File: src/rtl/uart_pkg.sv
// uart_pkg: launch FSM state encoding and byte width shared by the UART TX FIFO
package uart_pkg;
  localparam int UART_DATA_W = 8;
  typedef enum logic [1:0] {
    IDLE      = 2'd0,
    LAUNCH    = 2'd1,
    WAIT_BUSY = 2'd2,
    WAIT_DONE = 2'd3
  } launch_state_e;
endpackage

File: src/rtl/uart_fifo_mem.sv
// uart_fifo_mem: DEPTH x 8 storage, synchronous write, asynchronous read, never cleared
module uart_fifo_mem
  import uart_pkg::*;
#(
  parameter int DEPTH = 16,
  parameter int AW    = $clog2(DEPTH)
) (
  input  logic                   clk,
  input  logic                   we,
  input  logic [AW-1:0]          waddr,
  input  logic [UART_DATA_W-1:0] wdata,
  input  logic [AW-1:0]          raddr,
  output logic [UART_DATA_W-1:0] rdata
);
  logic [UART_DATA_W-1:0] mem [DEPTH];
  always_ff @(posedge clk)
    if (we) mem[waddr] <= wdata;
  assign rdata = mem[raddr];
endmodule

File: src/rtl/uart_tx_fifo.sv
// uart_tx_fifo: byte FIFO feeding a serializer through a launch FSM; UART_TX_FIFO_OVERFLOW_EN adds a sticky overflow flag
module uart_tx_fifo
  import uart_pkg::*;
#(
  parameter int DEPTH = 16,
  parameter int AW    = $clog2(DEPTH)
) (
  input  logic                   clk,
  input  logic                   rstN,
  input  logic [UART_DATA_W-1:0] wrData,
  input  logic                   wrEn,
  output logic                   full,
  output logic                   empty,
  output logic [AW:0]            count,
  output logic [UART_DATA_W-1:0] txByte,
  output logic                   txTrig,
`ifdef UART_TX_FIFO_OVERFLOW_EN
  output logic                   overflow,
`endif
  input  logic                   txRdy
);
  launch_state_e state_q, state_d;
  logic [AW-1:0] wr_ptr_q, wr_ptr_d, rd_ptr_q, rd_ptr_d;
  logic [AW:0] count_q, count_d;
  logic full_q, full_d, empty_q, empty_d, tx_trig_q, tx_trig_d, wr_acc, pop;
  logic [UART_DATA_W-1:0] tx_byte_q, tx_byte_d, rd_data;
  uart_fifo_mem #(.DEPTH(DEPTH), .AW(AW)) u_mem (
    .clk  (clk),
    .we   (wr_acc),
    .waddr(wr_ptr_q),
    .wdata(wrData),
    .raddr(rd_ptr_q),
    .rdata(rd_data)
  );
  // full_q gates the write even when a pop lands in the same cycle
  always_comb begin
    wr_acc    = wrEn && !full_q;
    pop       = (state_q == IDLE) && !empty_q && txRdy;
    count_d   = count_q + (AW+1)'(wr_acc) - (AW+1)'(pop);
    wr_ptr_d  = wr_ptr_q + AW'(wr_acc);
    rd_ptr_d  = rd_ptr_q + AW'(pop);
    full_d    = count_d == (AW+1)'(DEPTH);
    empty_d   = count_d == '0;
    tx_byte_d = pop ? rd_data : tx_byte_q;
    tx_trig_d = state_q == LAUNCH;
    state_d   = pop                               ? LAUNCH    :
                (state_q == LAUNCH)               ? WAIT_BUSY :
                (state_q == WAIT_BUSY && !txRdy)  ? WAIT_DONE :
                (state_q == WAIT_DONE && txRdy)   ? IDLE      : state_q;
  end
  always_ff @(posedge clk) begin
    if (!rstN) begin
      state_q   <= IDLE;
      wr_ptr_q  <= '0;
      rd_ptr_q  <= '0;
      count_q   <= '0;
      full_q    <= 1'b0;
      empty_q   <= 1'b1;
      tx_byte_q <= '0;
      tx_trig_q <= 1'b0;
    end else begin
      state_q   <= state_d;
      wr_ptr_q  <= wr_ptr_d;
      rd_ptr_q  <= rd_ptr_d;
      count_q   <= count_d;
      full_q    <= full_d;
      empty_q   <= empty_d;
      tx_byte_q <= tx_byte_d;
      tx_trig_q <= tx_trig_d;
    end
  end
`ifdef UART_TX_FIFO_OVERFLOW_EN
  logic overflow_q, overflow_d;
  always_comb overflow_d = overflow_q || (wrEn && full_q);
  always_ff @(posedge clk)
    overflow_q <= !rstN ? 1'b0 : overflow_d;
  assign overflow = overflow_q;
`endif
  assign full   = full_q;
  assign empty  = empty_q;
  assign count  = count_q;
  assign txByte = tx_byte_q;
  assign txTrig = tx_trig_q;
endmodule
File: config.mk
export PLATFORM = asap7
export DESIGN_NAME = uart_tx_fifo
export DESIGN_NICKNAME = d
export VERILOG_FILES = /design/src/rtl/uart_pkg.sv /design/src/rtl/uart_fifo_mem.sv /design/src/rtl/uart_tx_fifo.sv
export SDC_FILE = /design/constraint.sdc
export NUM_CORES = 1
export LEC_CHECK = 0
export ABC_AREA = 0
export ABC_CLOCK_PERIOD_IN_PS = 840
export BUFFER_PORTS_ARGS = -buffer_cell BUFx3_ASAP7_75t_R
export CAP_MARGIN = 20
export CORE_MARGIN = 3
export CORE_UTILIZATION = 25
export CORNER = TC
export DETAILED_ROUTE_END_ITERATION = 12
export PLACE_DENSITY = 0.52
export RECOVER_POWER = 25
export SYNTH_ARGS = -nofsm -noshare
export SYNTH_HDL_FRONTEND = slang
export SYNTH_HIERARCHICAL = 1
export SYNTH_MINIMUM_KEEP_SIZE = 0
export SYNTH_SLANG_ARGS = --single-unit
File: constraint.sdc
# times in ps, capacitances in fF
create_clock -name clk -period 840 [get_ports clk]
set_clock_uncertainty 15 [all_clocks]
set_input_delay 84 -clock clk [delete_from_list [all_inputs] [get_ports clk]]
set_output_delay 84 -clock clk [all_outputs]
set_load 1 [all_outputs]
File: asap7_excerpts/config.mk
# Some lines of asap7/config.mk
# The design's config.mk overrides what is set with ?=.
export DONT_USE_CELLS          = *x1p*_ASAP7* *xp*_ASAP7*
export DONT_USE_CELLS          += SDF* ICG*
export MIN_ROUTING_LAYER       ?= M2
export MIN_CLK_ROUTING_LAYER   ?= M4
export MAX_ROUTING_LAYER       ?= M7
File: asap7_excerpts/tech.lef
# Some lines of asap7/lef/asap7_tech_1x_201209.lef
LAYER M2
  TYPE ROUTING ;
  DIRECTION HORIZONTAL ;
  WIDTH 0.018 ;
  PITCH 0.045 0.036 ;
END M2
LAYER M3
  TYPE ROUTING ;
  DIRECTION VERTICAL ;
  PITCH 0.036 ;
  WIDTH 0.018 ;
END M3
LAYER M4
  TYPE ROUTING ;
  DIRECTION HORIZONTAL ;
  PITCH 0.048 ;
  WIDTH 0.024 ;
END M4
LAYER M5
  TYPE ROUTING ;
  DIRECTION VERTICAL ;
  PITCH 0.048 ;
  WIDTH 0.024 ;
END M5
LAYER M6
  TYPE ROUTING ;
  DIRECTION HORIZONTAL ;
  PITCH 0.064 ;
  WIDTH 0.032 ;
END M6
LAYER M7
  TYPE ROUTING ;
  DIRECTION VERTICAL ;
  PITCH 0.064 ;
  WIDTH 0.032 ;
  TYPE ROUTING ;
  DIRECTION VERTICAL ;
END M7
# Some lines of asap7/lef/asap7sc7p5t_28_R_1x_220121a.lef
SITE asap7sc7p5t
  CLASS CORE ;
  SIZE 0.054 BY 0.270 ;
END asap7sc7p5t
File: asap7_excerpts/setRC.tcl
# Some lines of asap7/setRC.tcl
# kohm/um and fF/um, for estimates until the routed wires are extracted.
set_layer_rc -layer M2 -resistance 4.62311E-02 -capacitance 1.84542E-01
set_layer_rc -layer M3 -resistance 3.63251E-02 -capacitance 1.53955E-01
set_layer_rc -layer M4 -resistance 2.03083E-02 -capacitance 1.89434E-01
set_layer_rc -layer M5 -resistance 1.93005E-02 -capacitance 1.71593E-01
set_layer_rc -layer M6 -resistance 1.18619E-02 -capacitance 1.76146E-01
set_layer_rc -layer M7 -resistance 1.25311E-02 -capacitance 1.47030E-01
set_wire_rc -signal -resistance 3.23151E-02 -capacitance 1.73323E-01
set_wire_rc -clock -resistance 5.13971E-02 -capacitance 1.44549E-01
File: asap7_excerpts/cells.lib
/* An excerpt, not the whole library; the values are those that the flow read. It holds, for a
   selection of cell families, the type with the most total area after synthesis (run 1). It also
   covers part of the worst setup path after synthesis (run 1). Delay tables are given for some arcs
   of that path, cut to the rows and columns near its slews and loads. Where several tables fit an
   arc's edges, the slowest sets its delay; tables that set no delay on this path are left out. The
   other tables are samples, cut to their first index points. All files have the units and
   conditions of the first. Everything else is left out. */
/* asap7/lib/NLDM/asap7sc7p5t_INVBUF_RVT_TT_nldm_220122.lib.gz */
library (asap7sc7p5t_INVBUF_RVT_TT_nldm_211120) {
  delay_model : table_lookup;
  capacitive_load_unit (1,ff);
  leakage_power_unit : "1pW";
  time_unit : "1ps";
  voltage_unit : "1V";
  input_threshold_pct_fall : 50;
  input_threshold_pct_rise : 50;
  nom_temperature : 25;
  nom_voltage : 0.7;
  output_threshold_pct_fall : 50;
  output_threshold_pct_rise : 50;
  slew_lower_threshold_pct_fall : 10;
  slew_lower_threshold_pct_rise : 10;
  slew_upper_threshold_pct_fall : 90;
  slew_upper_threshold_pct_rise : 90;
  operating_conditions (PVT_0P7V_25C) {
    process : 1;
    temperature : 25;
    voltage : 0.7;
  }
  lu_table_template (delay_template_7x7_x1) {
    variable_1 : input_net_transition;
    variable_2 : total_output_net_capacitance;
  }
  cell (INVx1_ASAP7_75t_R) {
    area : 0.04374;
    pin (Y) {
      direction : output;
      function : "!A";
      timing () {
        related_pin : "A";
        timing_sense : negative_unate;
        timing_type : combinational;
        cell_rise (delay_template_7x7_x1) {
          index_1 ("10, 20");
          index_2 ("0.72, 1.44");
          values ( \
            "8.69936, 11.6159", \
            "11.5932, 15.2686" \
          );
        }
      }
    }
    pin (A) {
      direction : input;
      capacitance : 0.619928;
    }
  }
}
/* asap7/lib/NLDM/asap7sc7p5t_OA_RVT_TT_nldm_211120.lib.gz */
library (asap7sc7p5t_OA_RVT_TT_nldm_211120) {
  cell (OA21x2_ASAP7_75t_R) {
    area : 0.10206;
    leakage_power () {
      value : 177.822;
    }
    pin (Y) {
      direction : output;
      function : "(A1 * B) + (A2 * B)";
    }
    pin (A1) {
      direction : input;
      capacitance : 0.554684;
    }
    pin (A2) {
      direction : input;
      capacitance : 0.584891;
    }
    pin (B) {
      direction : input;
      capacitance : 0.572654;
    }
  }
}
/* asap7/lib/NLDM/asap7sc7p5t_SEQ_RVT_TT_nldm_220123.lib */
library (asap7sc7p5t_SEQ_RVT_TT_nldm_220123) {
  power_lut_template (passive_power_template_7x1) {
    variable_1 : input_transition_time;
  }
  cell (DFFHQNx1_ASAP7_75t_R) {
    area : 0.2916;
    leakage_power () {
      value : 229.737;
    }
    pin (QN) {
      direction : output;
      function : "IQN";
    }
    pin (CLK) {
      direction : input;
      capacitance : 0.474736;
      internal_power () {
        when : "(!D * !QN)";
        fall_power (passive_power_template_7x1) {
          index_1 ("5, 10");
          values ( \
            "0.573837, 0.570405" \
          );
        }
      }
    }
    pin (D) {
      direction : input;
      capacitance : 0.558822;
    }
    ff (IQN,IQNN) {
      clocked_on : "CLK";
      next_state : "!D";
    }
  }
}
/* asap7/lib/NLDM/asap7sc7p5t_SIMPLE_RVT_TT_nldm_211120.lib.gz */
library (asap7sc7p5t_SIMPLE_RVT_TT_nldm_211120) {
  lu_table_template (delay_template_7x7_x1) {
    variable_1 : input_net_transition;
    variable_2 : total_output_net_capacitance;
  }
  power_lut_template (power_template_7x7_x1) {
    variable_1 : input_transition_time;
    variable_2 : total_output_net_capacitance;
  }
  cell (AND4x2_ASAP7_75t_R) {
    area : 0.11664;
    pin (Y) {
      direction : output;
      function : "(A * B * C * D)";
      timing () {
        related_pin : "D";
        timing_sense : positive_unate;
        timing_type : combinational;
        cell_rise (delay_template_7x7_x1) {
          index_1 ("5, 10, 20, 40");
          index_2 ("1.44, 2.88, 5.76");
          values ( \
            "35.8505, 40.578, 48.2422", \
            "36.7973, 41.5265, 49.1926", \
            "38.3768, 43.1163, 50.7862", \
            "41.1233, 45.8647, 53.5304" \
          );
        }
      }
    }
    pin (A) {
      direction : input;
      capacitance : 0.594102;
    }
    pin (B) {
      direction : input;
      capacitance : 0.551155;
    }
    pin (C) {
      direction : input;
      capacitance : 0.548683;
    }
    pin (D) {
      direction : input;
      capacitance : 0.565816;
    }
  }
  cell (FAx1_ASAP7_75t_R) {
    area : 0.20412;
    pin (CON) {
      direction : output;
      function : "(!A * !B) + (!A * !CI) + (!B * !CI)";
      timing () {
        related_pin : "CI";
        timing_sense : negative_unate;
        timing_type : combinational;
        when : "(A * !B)";
        cell_fall (delay_template_7x7_x1) {
          index_1 ("5, 10, 20");
          index_2 ("1.44, 2.88");
          values ( \
            "18.3907, 26.7797", \
            "20.0678, 28.4641", \
            "23.1991, 31.6901" \
          );
        }
      }
    }
    pin (SN) {
      direction : output;
      function : "(A * B * !CI) + (A * !B * CI) + (!A * B * CI) + (!A * !B * !CI)";
    }
    pin (A) {
      direction : input;
      capacitance : 1.82696;
    }
    pin (B) {
      direction : input;
      capacitance : 1.99671;
    }
    pin (CI) {
      direction : input;
      capacitance : 1.49446;
    }
  }
  cell (NAND2x1_ASAP7_75t_R) {
    area : 0.08748;
    leakage_power () {
      value : 91.2355;
    }
    pin (Y) {
      direction : output;
      function : "(!A) + (!B)";
      internal_power () {
        related_pin : "B";
        rise_power (power_template_7x7_x1) {
          index_1 ("5, 10");
          index_2 ("0.72, 1.44, 2.88");
          values ( \
            "0.193895, 0.201608, 0.207855", \
            "0.186267, 0.19231, 0.1993" \
          );
        }
      }
    }
    pin (A) {
      direction : input;
      capacitance : 0.990183;
    }
    pin (B) {
      direction : input;
      capacitance : 0.990331;
    }
  }
  cell (XNOR2x2_ASAP7_75t_R) {
    area : 0.16038;
    pin (Y) {
      direction : output;
      function : "(A * B) + (!A * !B)";
      timing () {
        related_pin : "B";
        timing_sense : negative_unate;
        timing_type : combinational;
        when : "!A";
        cell_fall (delay_template_7x7_x1) {
          index_1 ("10, 20");
          index_2 ("1.44, 2.88");
          values ( \
            "35.6131, 39.2336", \
            "38.2382, 41.883" \
          );
        }
      }
    }
    pin (A) {
      direction : input;
      capacitance : 0.972655;
    }
    pin (B) {
      direction : input;
      capacitance : 0.940348;
    }
  }
}
# Word level (Yosys, flattened, before mapping)

Memories as Yosys holds them, arrays and structs flattened. A register that Yosys moved wholly into a read port is not among the register bits.
Cells that the tools add are included.

Register bits after elaboration: 18
Memory bits (writable): 128
Bits of input ports: 12
Output and inout bits: 16
Logic and storage cells: 38
Memories: 1

Memory list:

| memory    | words | bits a word | rd ports | clocked after memory_dff | write ports | line                | source |
|---|---|---|---|---|---|---|---|
| u_mem.mem | 16    | 8           | 1        | 1                        | 1           | uart_fifo_mem.sv:15 | `logic [UART_DATA_W-1:0] mem [DEPTH];` |

Add/subtract/negate cells: 4
Equal/unequal tests: 4
Mux-type cells: 6
Bitwise operators: 1
Reduce and logical (&&, ||, !) cells: 14

Operator list:

| operator                                            | number |
|---|---|
| adder 4 x 1 -> 4 bit                                | 2 |
| 2-to-1 mux 2 bit                                    | 3 |
| adder 5 x 1 -> 5 bit                                | 1 |
| equality test 5 bit, second input constant          | 1 |
| logical AND 1 bit                                   | 5 |
| zero test 5 bit                                     | 1 |
| subtractor 5 x 1 -> 5 bit                           | 1 |
| equality test 2 bit, second input constant          | 2 |
| zero test 1 bit                                     | 4 |
| nonzero test 4 bit                                  | 1 |
| 2-to-1 mux 1 bit                                    | 3 |
| nonzero test 3 bit                                  | 1 |
| equality test 2 x 1 -> 1 bit, second input constant | 1 |
| zero test 2 bit                                     | 1 |
| OR reduction 2 bit                                  | 1 |
| NOT 1 bit                                           | 1 |

# Longest topological paths before layout

Gate-level depths: netlist (run 1).

Word-level depth: 6
Mapped depth: 9
Gate-level depth less buffers: 9

# Modules after synthesis

The synthesis (run 1) kept the hierarchy.

By module, submodules not included:

| module        | instances | cells an instance | area an instance (µm²) | sequential area each (µm²) |
|---|---|---|---|---|
| uart_fifo_mem | 1         | 694               | 90.454                 | 37.325 |
| uart_tx_fifo  | 1         | 130               | 17.000                 | 7.582 |

# Worst setup path after synthesis (run 1)

No wires, ideal clock.

Path type: input to register
From: input txRdy
To: register full_q, in the netlist full
Setup time: 20.5 ps
Arrival: 355.3 ps
Required time: 804.5 ps
Path slack: 449.2 ps
Cell stages on the path: 9
Path buffers: 1
Path through: AND4x2 > BUFx2 > AND2x2 > FAx1 > XNOR2x2 > XNOR2x2 > INVx1 > AND3x4 > AND4x2

Longest elaborated chain between the ends: 3

RTL lines:

| what                      | line               | source |
|---|---|---|
| start, declared           | uart_tx_fifo.sv:20 | `input logic txRdy` |
| logical AND 1 bit         | uart_tx_fifo.sv:38 | `pop = (state_q == IDLE) && !empty_q && txRdy;` |
| subtractor 5 x 1 -> 5 bit | uart_tx_fifo.sv:39 | `count_d = count_q + (AW+1)'(wr_acc) - (AW+1)'(pop);` |
| equality test 5 bit       | uart_tx_fifo.sv:42 | `full_d = count_d == (AW+1)'(DEPTH);` |
| end signal, assigned      | uart_tx_fifo.sv:66 | `full_q <= full_d;` |
| end, declared             | uart_tx_fifo.sv:25 | `logic full_q, full_d, empty_q, empty_d, tx_trig_q, tx_trig_d, wr_acc, pop;` |

Every way passes these cells.
A chain may end at the register's enable or synchronous reset.

# Cells and area after synthesis (run 1), for the excerpt's cell types

Instances and area:

| cell                          | number | area of all instances (µm²) |
|---|---|---|
| DFFHQNx1                      | 154    | 44.906 |
| NAND2x1                       | 167    | 14.609 |
| OA21x2                        | 99     | 10.104 |
| INVx1                         | 97     | 4.243 |
| XNOR2x2                       | 9      | 1.443 |
| AND4x2                        | 2      | 0.233 |
| FAx1                          | 1      | 0.204 |
| types not in the excerpt (25) | 295    | 31.712 |
| all cells                     | 824    | 107.455 |

# Worst setup path after synthesis (run 1), arc by arc

No wires, ideal clock.

Path type: input to register
Input arrival: 84.0 ps

Arcs:

| cell    | arc       | transitions  | input slew (ps) | fanout | load capacitance (fF) | cell delay (ps) |
|---|---|---|---|---|---|---|
| AND4x2  | D -> Y    | rise -> rise | 0.0             | 6      | 4.12                  | 42.9 |
| BUFx2   | A -> Y    | rise -> rise | 29.0            | 10     | 5.69                  | 33.9 |
| AND2x2  | B -> Y    | rise -> rise | 28.9            | 1      | 1.49                  | 26.5 |
| FAx1    | CI -> CON | rise -> fall | 13.0            | 3      | 2.02                  | 24.4 |
| XNOR2x2 | B -> Y    | fall -> rise | 42.2            | 1      | 0.94                  | 36.9 |
| XNOR2x2 | B -> Y    | rise -> fall | 11.7            | 2      | 1.15                  | 35.3 |
| INVx1   | A -> Y    | fall -> rise | 11.3            | 1      | 0.95                  | 10.0 |
| AND3x4  | B -> Y    | rise -> rise | 12.0            | 2      | 1.59                  | 27.2 |
| AND4x2  | D -> Y    | rise -> rise | 11.6            | 1      | 0.56                  | 34.2 |

Arrival: 355.3 ps
Required time: 804.5 ps
Path slack: 449.2 ps

==> results.md, run 1 <==
* Outcome: complete, no violations
* Top Family by Delay on Critical Path: buffers and inverters
* CP max stage delay at 136 ps
* Util after Layout at 0.266
* Fmax at slightly below 2 GHz
* DRC Markers at 0
* Multi-input gate area at 49.9 sq um
* Number of global-route vias before repair at approximately 5900
* Largest net degree at the start of global routing at 79
* Total wire length at 2270 um
* Critical path depth at 6
* Min Hold Slack at approximately 17 ps
* Critical Path RT at 902 ps
* Port Buffers at 27
* Worst path bufs/invs at 2
* Hold buffer count at cts at 0
* TritonCTS clock tree: built
* Clk Latency, worst-skew pair at about 86 ps
* Share of cells above drive strength 1 at 0.370
* Crit. Startpoint: rd_ptr_q[0]$_SDFF_PN0_
* Worst setup EP type: register
* Synth cell types at 32
* Ys flop type: DFFHQNx1
* Gpl congestion at 0.520
* GRT Util Overall at 0.0383
* IO Pins at 28
* Die ar. at 715 sq um
* Post_cts resized at 0
* Gate count after technology mapping at 824
* Ys Warns at 33
* Clock sinks at 154
* CTS Buf Count at 17
* Syn_area_per_cell at 0.130 sq um
* Initial DRC count at around 140
* Rows at 75
* Hold crit path type: in -> reg
* GR Overflow Total at 0
* Fillers at 1866
* Final nets at 815
* First-pass GRT wire length at 3380 um
* Final hold viol count at 0
* Starting density of the core at 0.257
* Maximum buffer depth of the clock tree at 2
* DRT Pass-1 Iters at 4
* Setup violators final at 0
* Fin. max-slew vios at 0
* Worst vdd rail ir drop at between 0.0015 and 0.002 V
* Diode count at 0
* CORE AREA at ~420 sq um
* RR Startpoint: rd_ptr_q[0]$_SDFF_PN0_
* Final ANT Viol Nets at 0
* Worst flop-to-flop path endpoint: txByte[7]$_SDFFE_PN0P_
* DP HPWL at around 1400 um
* Max H-tree Level at 4
* Die width at 26.7 um
* Cell Chain, Critical Path: INVx1 > INVx1 > OA211x2 > OA33x2 > AND2x2 > OA211x2
* Actual slew at the worst max-slew pin at 251 ps
* Register area share after synthesis at 0.418
* Top post-synthesis cells by count: 167 x NAND2x1, 154 x DFFHQNx1, 99 x OA21x2
* RSZ-0062 raised after global routing: false
* Asr flop ratio synth at 0
* Mapped cell area at 107 sq um
* Most common cell in the synthesized netlist: NAND2x1
* Synth Register Bits at between 150 and 200
* Kind of critical path: reg -> reg
* Crit path to: txByte[7]$_SDFFE_PN0P_
* Top post-synthesis cells by area: DFFHQNx1 42%, NAND2x1 14%, OA21x2 9.4%, OA211x2 7.9%, INVx1 3.9%
* PwrDens at ~6600 nW/um^2
* R2r setup slk at between 300 and 400 ps
* DIE HEIGHT at 26.7 um
* Critical Path AT at 578 ps
* Tot Pwr at approximately 730 uW
* Max Cap Viol at 0
* Reg area at 44.9 sq um
* Startpoint types: register
* Setup_tns at 0 ps
* Worst-path clk slew at 16 ps
* Post-Syn Nets at between 800 and 900
* P&R area growth vs syn at 3.51%
* CP max-delay cell: INVx1
* Final period util at 0.615
* DR vias at 6698
* Period minus WS final at 516 ps
* Postcts setup bufs at 0
* FF-to-FF path depth at 6
* Clock Tree Root: BUFx4
* Lkg Pwr at 103 nW
* Drt wl/cell at 2.36 um
* CP max FO at 35
* Synth top area share at 0.418
* Vias per Instance at approximately 7.0
* Slew headroom at 0.216
* Cell taking the most area after synthesis: DFFHQNx1
==> registers in the layout, summed over array words and instances (netlist names) <==
| signal | count |
|---|---|
| txByte | 8 |
| full | 1 |
| count | 5 |
| empty | 1 |
| rd_ptr_q | 4 |
| u_mem/mem | 128 |
| txTrig | 1 |
| state_q | 2 |
| wr_ptr_q | 4 |
==> stage by stage <==
| stage | cells | setup slack [ps] | instance area (sq um) |
|---|---|---|---|
| detailed placement | 933 | 334 | 106 |
| finish | 963 | 324 | 111 |
| global placement | 933 | 343 | 106 |
| floorplan | 824 | 449 | 107 |
| global route | 963 | 296 | 111 |
| CTS | 963 | 329 | 111 |
==> cells in the final DEF, fill, tap and decap left out, types with 2 or more instances in the layout <==
master / synthesis / layout
INVx2: 3 / 2
BUFx10: 0 / 18
DFFHQNx1: 154 / 154
OA33x2: 16 / 16
AND3x1: 8 / 8
XNOR2x2: 9 / 9
OR2x2: 12 / 12
AO21x1: 26 / 26
OR4x1: 8 / 8
OR5x1: 6 / 6
AND5x1: 3 / 3
OA21x2: 99 / 99
OA211x2: 73 / 73
OR3x1: 4 / 4
NOR2x1: 35 / 35
NAND2x1: 167 / 167
BUFx3: 12 / 12
BUFx4f: 2 / 3
BUFx2: 24 / 16
INVx1: 97 / 97
INVx3: 1 / 5
AND2x2: 16 / 16
INVx5: 0 / 3
AO21x2: 9 / 9
==> how the worst min path moves through the flow <==
stage / slack (ps) / cells past startpoint / start / to
floorplan: 49 / 2 / u_mem/mem[4][5]$_DFFE_PP_ / u_mem/mem[4][5]$_DFFE_PP_
global placement: 50 / 2 / u_mem/mem[9][0]$_DFFE_PP_ / u_mem/mem[9][0]$_DFFE_PP_
detailed placement: 50 / 2 / u_mem/mem[1][6]$_DFFE_PP_ / u_mem/mem[1][6]$_DFFE_PP_
CTS: 12 / 3 / txRdy / state_q[0]$_SDFFE_PN0P_
global route: 10 / 3 / txRdy / state_q[0]$_SDFFE_PN0P_
finish: 17 / 3 / txRdy / state_q[0]$_SDFFE_PN0P_
==> kinds of logic (layout without fill, tap and decap cells) <==
group                    after synthesis  in the layout  synth area share
AND/OR/NAND/NOR                      263            263             0.219
flip-flops                           154            154             0.418
buffers and inverters                171            160             0.117
adder cells (fa/ha/maj)                1              1           0.00190
XOR/XNOR                              11             11            0.0167
AO/OA/AOI/OAI                        224            224             0.227
==> per-layer routing <==
metal  routed length, um  vias to the layer above  track usage  part of all wire
M1                     -                     2667            -                 -
M2                  1120                     3746       0.0979              0.49
M3                   969                      264       0.0680              0.43
M4                   150                       21       0.0120             0.066
M5                    30                        0      0.00854             0.013
M6                     0                        0            0                 0
M7                     0                        -            0                 0
==> worst register-to-register path, stage by stage, from the launching register on <==
cell and delay (ps):
DFFHQNx1 60, INVx1 104, INVx1 138, OA211x2 100, OA33x2 41, AND2x2 22, OA211x2 30
==> power by group <==
group          switching, mW  internal (mW)  leakage (nW)
combinational         0.0882          0.126          61.6
sequential            0.0271          0.287          33.5
clock                 0.0873          0.116          7.54
total                  0.203          0.529           103
==> layout make-up <==
cell class,count,share of cell area
flip-flops and latches,154,0.404
well taps,150,0.0393
clock inverters,7,0.00577
repair buffers,28,0.0199
clock buffers,23,0.0410
inverters,102,0.0413
multi-input cells,499,0.449
(Power assumes the default switching activity.)
==> run 2, diff against run 1 <==
ABC_CLOCK_PERIOD_IN_PS = 470   (was 840)
PLACE_DENSITY = 0.54   (was 0.52)
clock period = 470 ps   (was 840 ps; I/O delays follow)
==> run 2 against run 1 <==
Sequential share of layout area decreased by 1.3 points. Wire length decreased by 8.5%. Worst hold slack got worse by 13 ps. Die area unchanged. Maximum frequency increased by 35%. Non-clock buffer count increased by 24. Setup slack got worse by 240 ps. Global-route usage decreased by 0.31 points. Combinational power increased by 80%. Design area increased by 3.2%. Total power increased by 87%. Critical path depth increased by 3.
==> results.md, run 2 (synthesis gave the netlist of run 1 again) <==
* Startpoint types: register (unchanged)
* DIE HEIGHT at 26.7 um (unchanged)
* Total wire length at 2080 um (was 2270 um)
* CORE AREA at 419 sq um (unchanged)
* Highest Signal Layer: M5 (unchanged)
* CP max FO at 14 (was 35)
* Slew headroom at 0.346 (was 0.216)
* Critical Path RT at 530 ps (was 902 ps)
* Outcome: complete, no violations (unchanged)
* DRT Pass-1 Iters at 4 (unchanged)
* Most frequent cells in the layout: 167 x NAND2x1, 154 x DFFHQNx1, 99 x OA21x2 (unchanged)
* Final ANT Viol Nets at 0 (unchanged)
* RSZ-0062 raised after global routing: false (unchanged)
* Worst-path clk slew at 19 ps (was 16 ps)
* CTS Buf Count at 17 (unchanged)
* Number of global-route vias before repair at 5858 (was 5889)
* Clock Tree Root: BUFx4 (unchanged)
* Initial DRC count at 149 (was 138)
* Diode count at 0 (unchanged)
* PwrDens at 11900 nW/um^2 (was 6580 nW/um^2)
* Dpl cells at 939 (was 933)
* Post_cts resized at 0 (unchanged)
* Biggest register: u_mem/mem (unchanged)
* Tot Pwr at 1.37 mW (was 732 uW)
* Setup violators final at 0 (unchanged)
* Lkg Pwr at 107 nW (was 103 nW)
* P&R area growth vs syn at 6.87% (was 3.51%)
* Final nets at 839 (was 815)
* Pre-CTS setup slack at 93.8 ps (was 334 ps)
* Share of cells above drive strength 1 at 0.391 (was 0.370)
* DRC Markers at 0 (unchanged)
* Final period util at 0.815 (was 0.615)
* Clk Latency, worst-skew pair at 86 ps (about the same)
* Vias per Instance at 6.69 (was 6.96)
* TritonCTS clock tree: built (unchanged)
* Commonest non-fill, non-tap cell in the layout: NAND2x1 (unchanged)
* Rows at 75 (unchanged)
* Die width at 26.7 um (unchanged)
* Fmax at 2.61 GHz (was 1.94 GHz)
* Setup_tns at 0 ps (unchanged)
* M3 routed WL at 906 um (was 969 um)
* Util after Layout at 0.274 (was 0.266)
* Die ar. at 715 sq um (unchanged)
* DR vias at 6612 (was 6698)
* First-pass GRT wire length at 3170 um (was 3380 um)
* IO Pins at 28 (unchanged)
* WL M2 at 1030 um (was 1120 um)
* Max H-tree Level at 4 (unchanged)
* Fin. max-slew vios at 0 (unchanged)
* Drt wl/cell at 2.10 um (was 2.36 um)
* Starting density of the core at 0.257 (unchanged)
* Actual slew at the worst max-slew pin at 209 ps (was 251 ps)
* Period minus WS final at 383 ps (was 516 ps)
* GR Overflow Total at 0 (unchanged)
* Port Buffers at 27 (unchanged)
* Hold crit path type: in -> reg (unchanged)
* Maximum buffer depth of the clock tree at 2 (unchanged)
* Final hold viol count at 0 (unchanged)
* Worst vdd rail ir drop at 0.00335 V (was 0.00199 V)
* DP HPWL at 1310 um (was 1420 um)
* GRT Util Overall at 0.0351 (was 0.0383)
* Max Cap Viol at 0 (unchanged)
* Final worst setup slack at 87.0 ps (was 324 ps)
* Final instance count without filler cells at 989 (was 963)
* DR WL M4 at 104 um (was 150 um)
* Critical Path AT at 443 ps (was 578 ps)
* Kind of critical path: reg -> reg (unchanged)
* Fillers at 1863 (was 1866)
* Largest net degree at the start of global routing at 43 (was 79)
* R2r setup slk at 87 ps (was 324 ps)
* Worst setup EP type: register (unchanged)
* Max reg flops at 128 (unchanged)
* Gpl congestion at 0.524 (was 0.520)
* Clock sinks at 154 (unchanged)
-- run 2: area by class of cell --
type                    instances  area, sq um  share of cell area
inverters                     102         4.59              0.0400
well taps                     150         4.37              0.0381
flip-flops and latches        154         44.9               0.391
multi-input cells             499         50.0               0.435
clock inverters                10         1.71              0.0149
clock buffers                  22         5.09              0.0443
repair buffers                 52         4.21              0.0367
-- run 2: final timing paths --
kind | depth (start not counted) | start | to
worst max-delay path | 9 | state_q[1]$_SDFFE_PP0P_ | full$_SDFF_PN0_
worst min-delay path | 3 | wrData[1] | u_mem/mem[7][1]$_DFFE_PP_
worst max register to register | 9 | state_q[1]$_SDFFE_PP0P_ | full$_SDFF_PN0_
worst min register to register | 2 | u_mem/mem[5][2]$_DFFE_PP_ | u_mem/mem[5][2]$_DFFE_PP_
-- run 2: timing repair --
item / 4_1_cts / 5_1_grt
hold buffers: 16 / 2
endpoints found under the hold margin: 144 / 2
setup buffers: 0 / 0
-- run 2: per-stage QoR --
| step | instance area [sq um] | hold WS, ps |
|---|---|---|
| floorplan | 107 | 40.2 |
| CTS | 115 | 0.538 |
| detailed placement | 107 | 50.2 |
| global placement | 107 | 50.4 |
| finish | 115 | 3.53 |
| global route | 115 | 0.598 |
-- run 2: critical path: stages, from the launching register on --
cell and delay [ps]:
DFFHQNx1 67, AND4x2 45, BUFx2 40, AND2x2 31, FAx1 26, XNOR2x2 38
XNOR2x2 36, INVx1 11, AND3x4 28, AND4x2 34
-- run 2: where the power goes --
group / total, mW / switching (mW) / internal, mW
clock network: 0.417 / 0.173 / 0.244
registers: 0.561 / 0.0490 / 0.512
logic: 0.388 / 0.159 / 0.229
-- run 2: routing by layer --
layer,vias up,GRT usage
M3,215,0.0628
M6,0,0
M7,-,0
M1,2718,-
M2,3656,0.0901
M4,23,0.0101
M5,0,0.00804
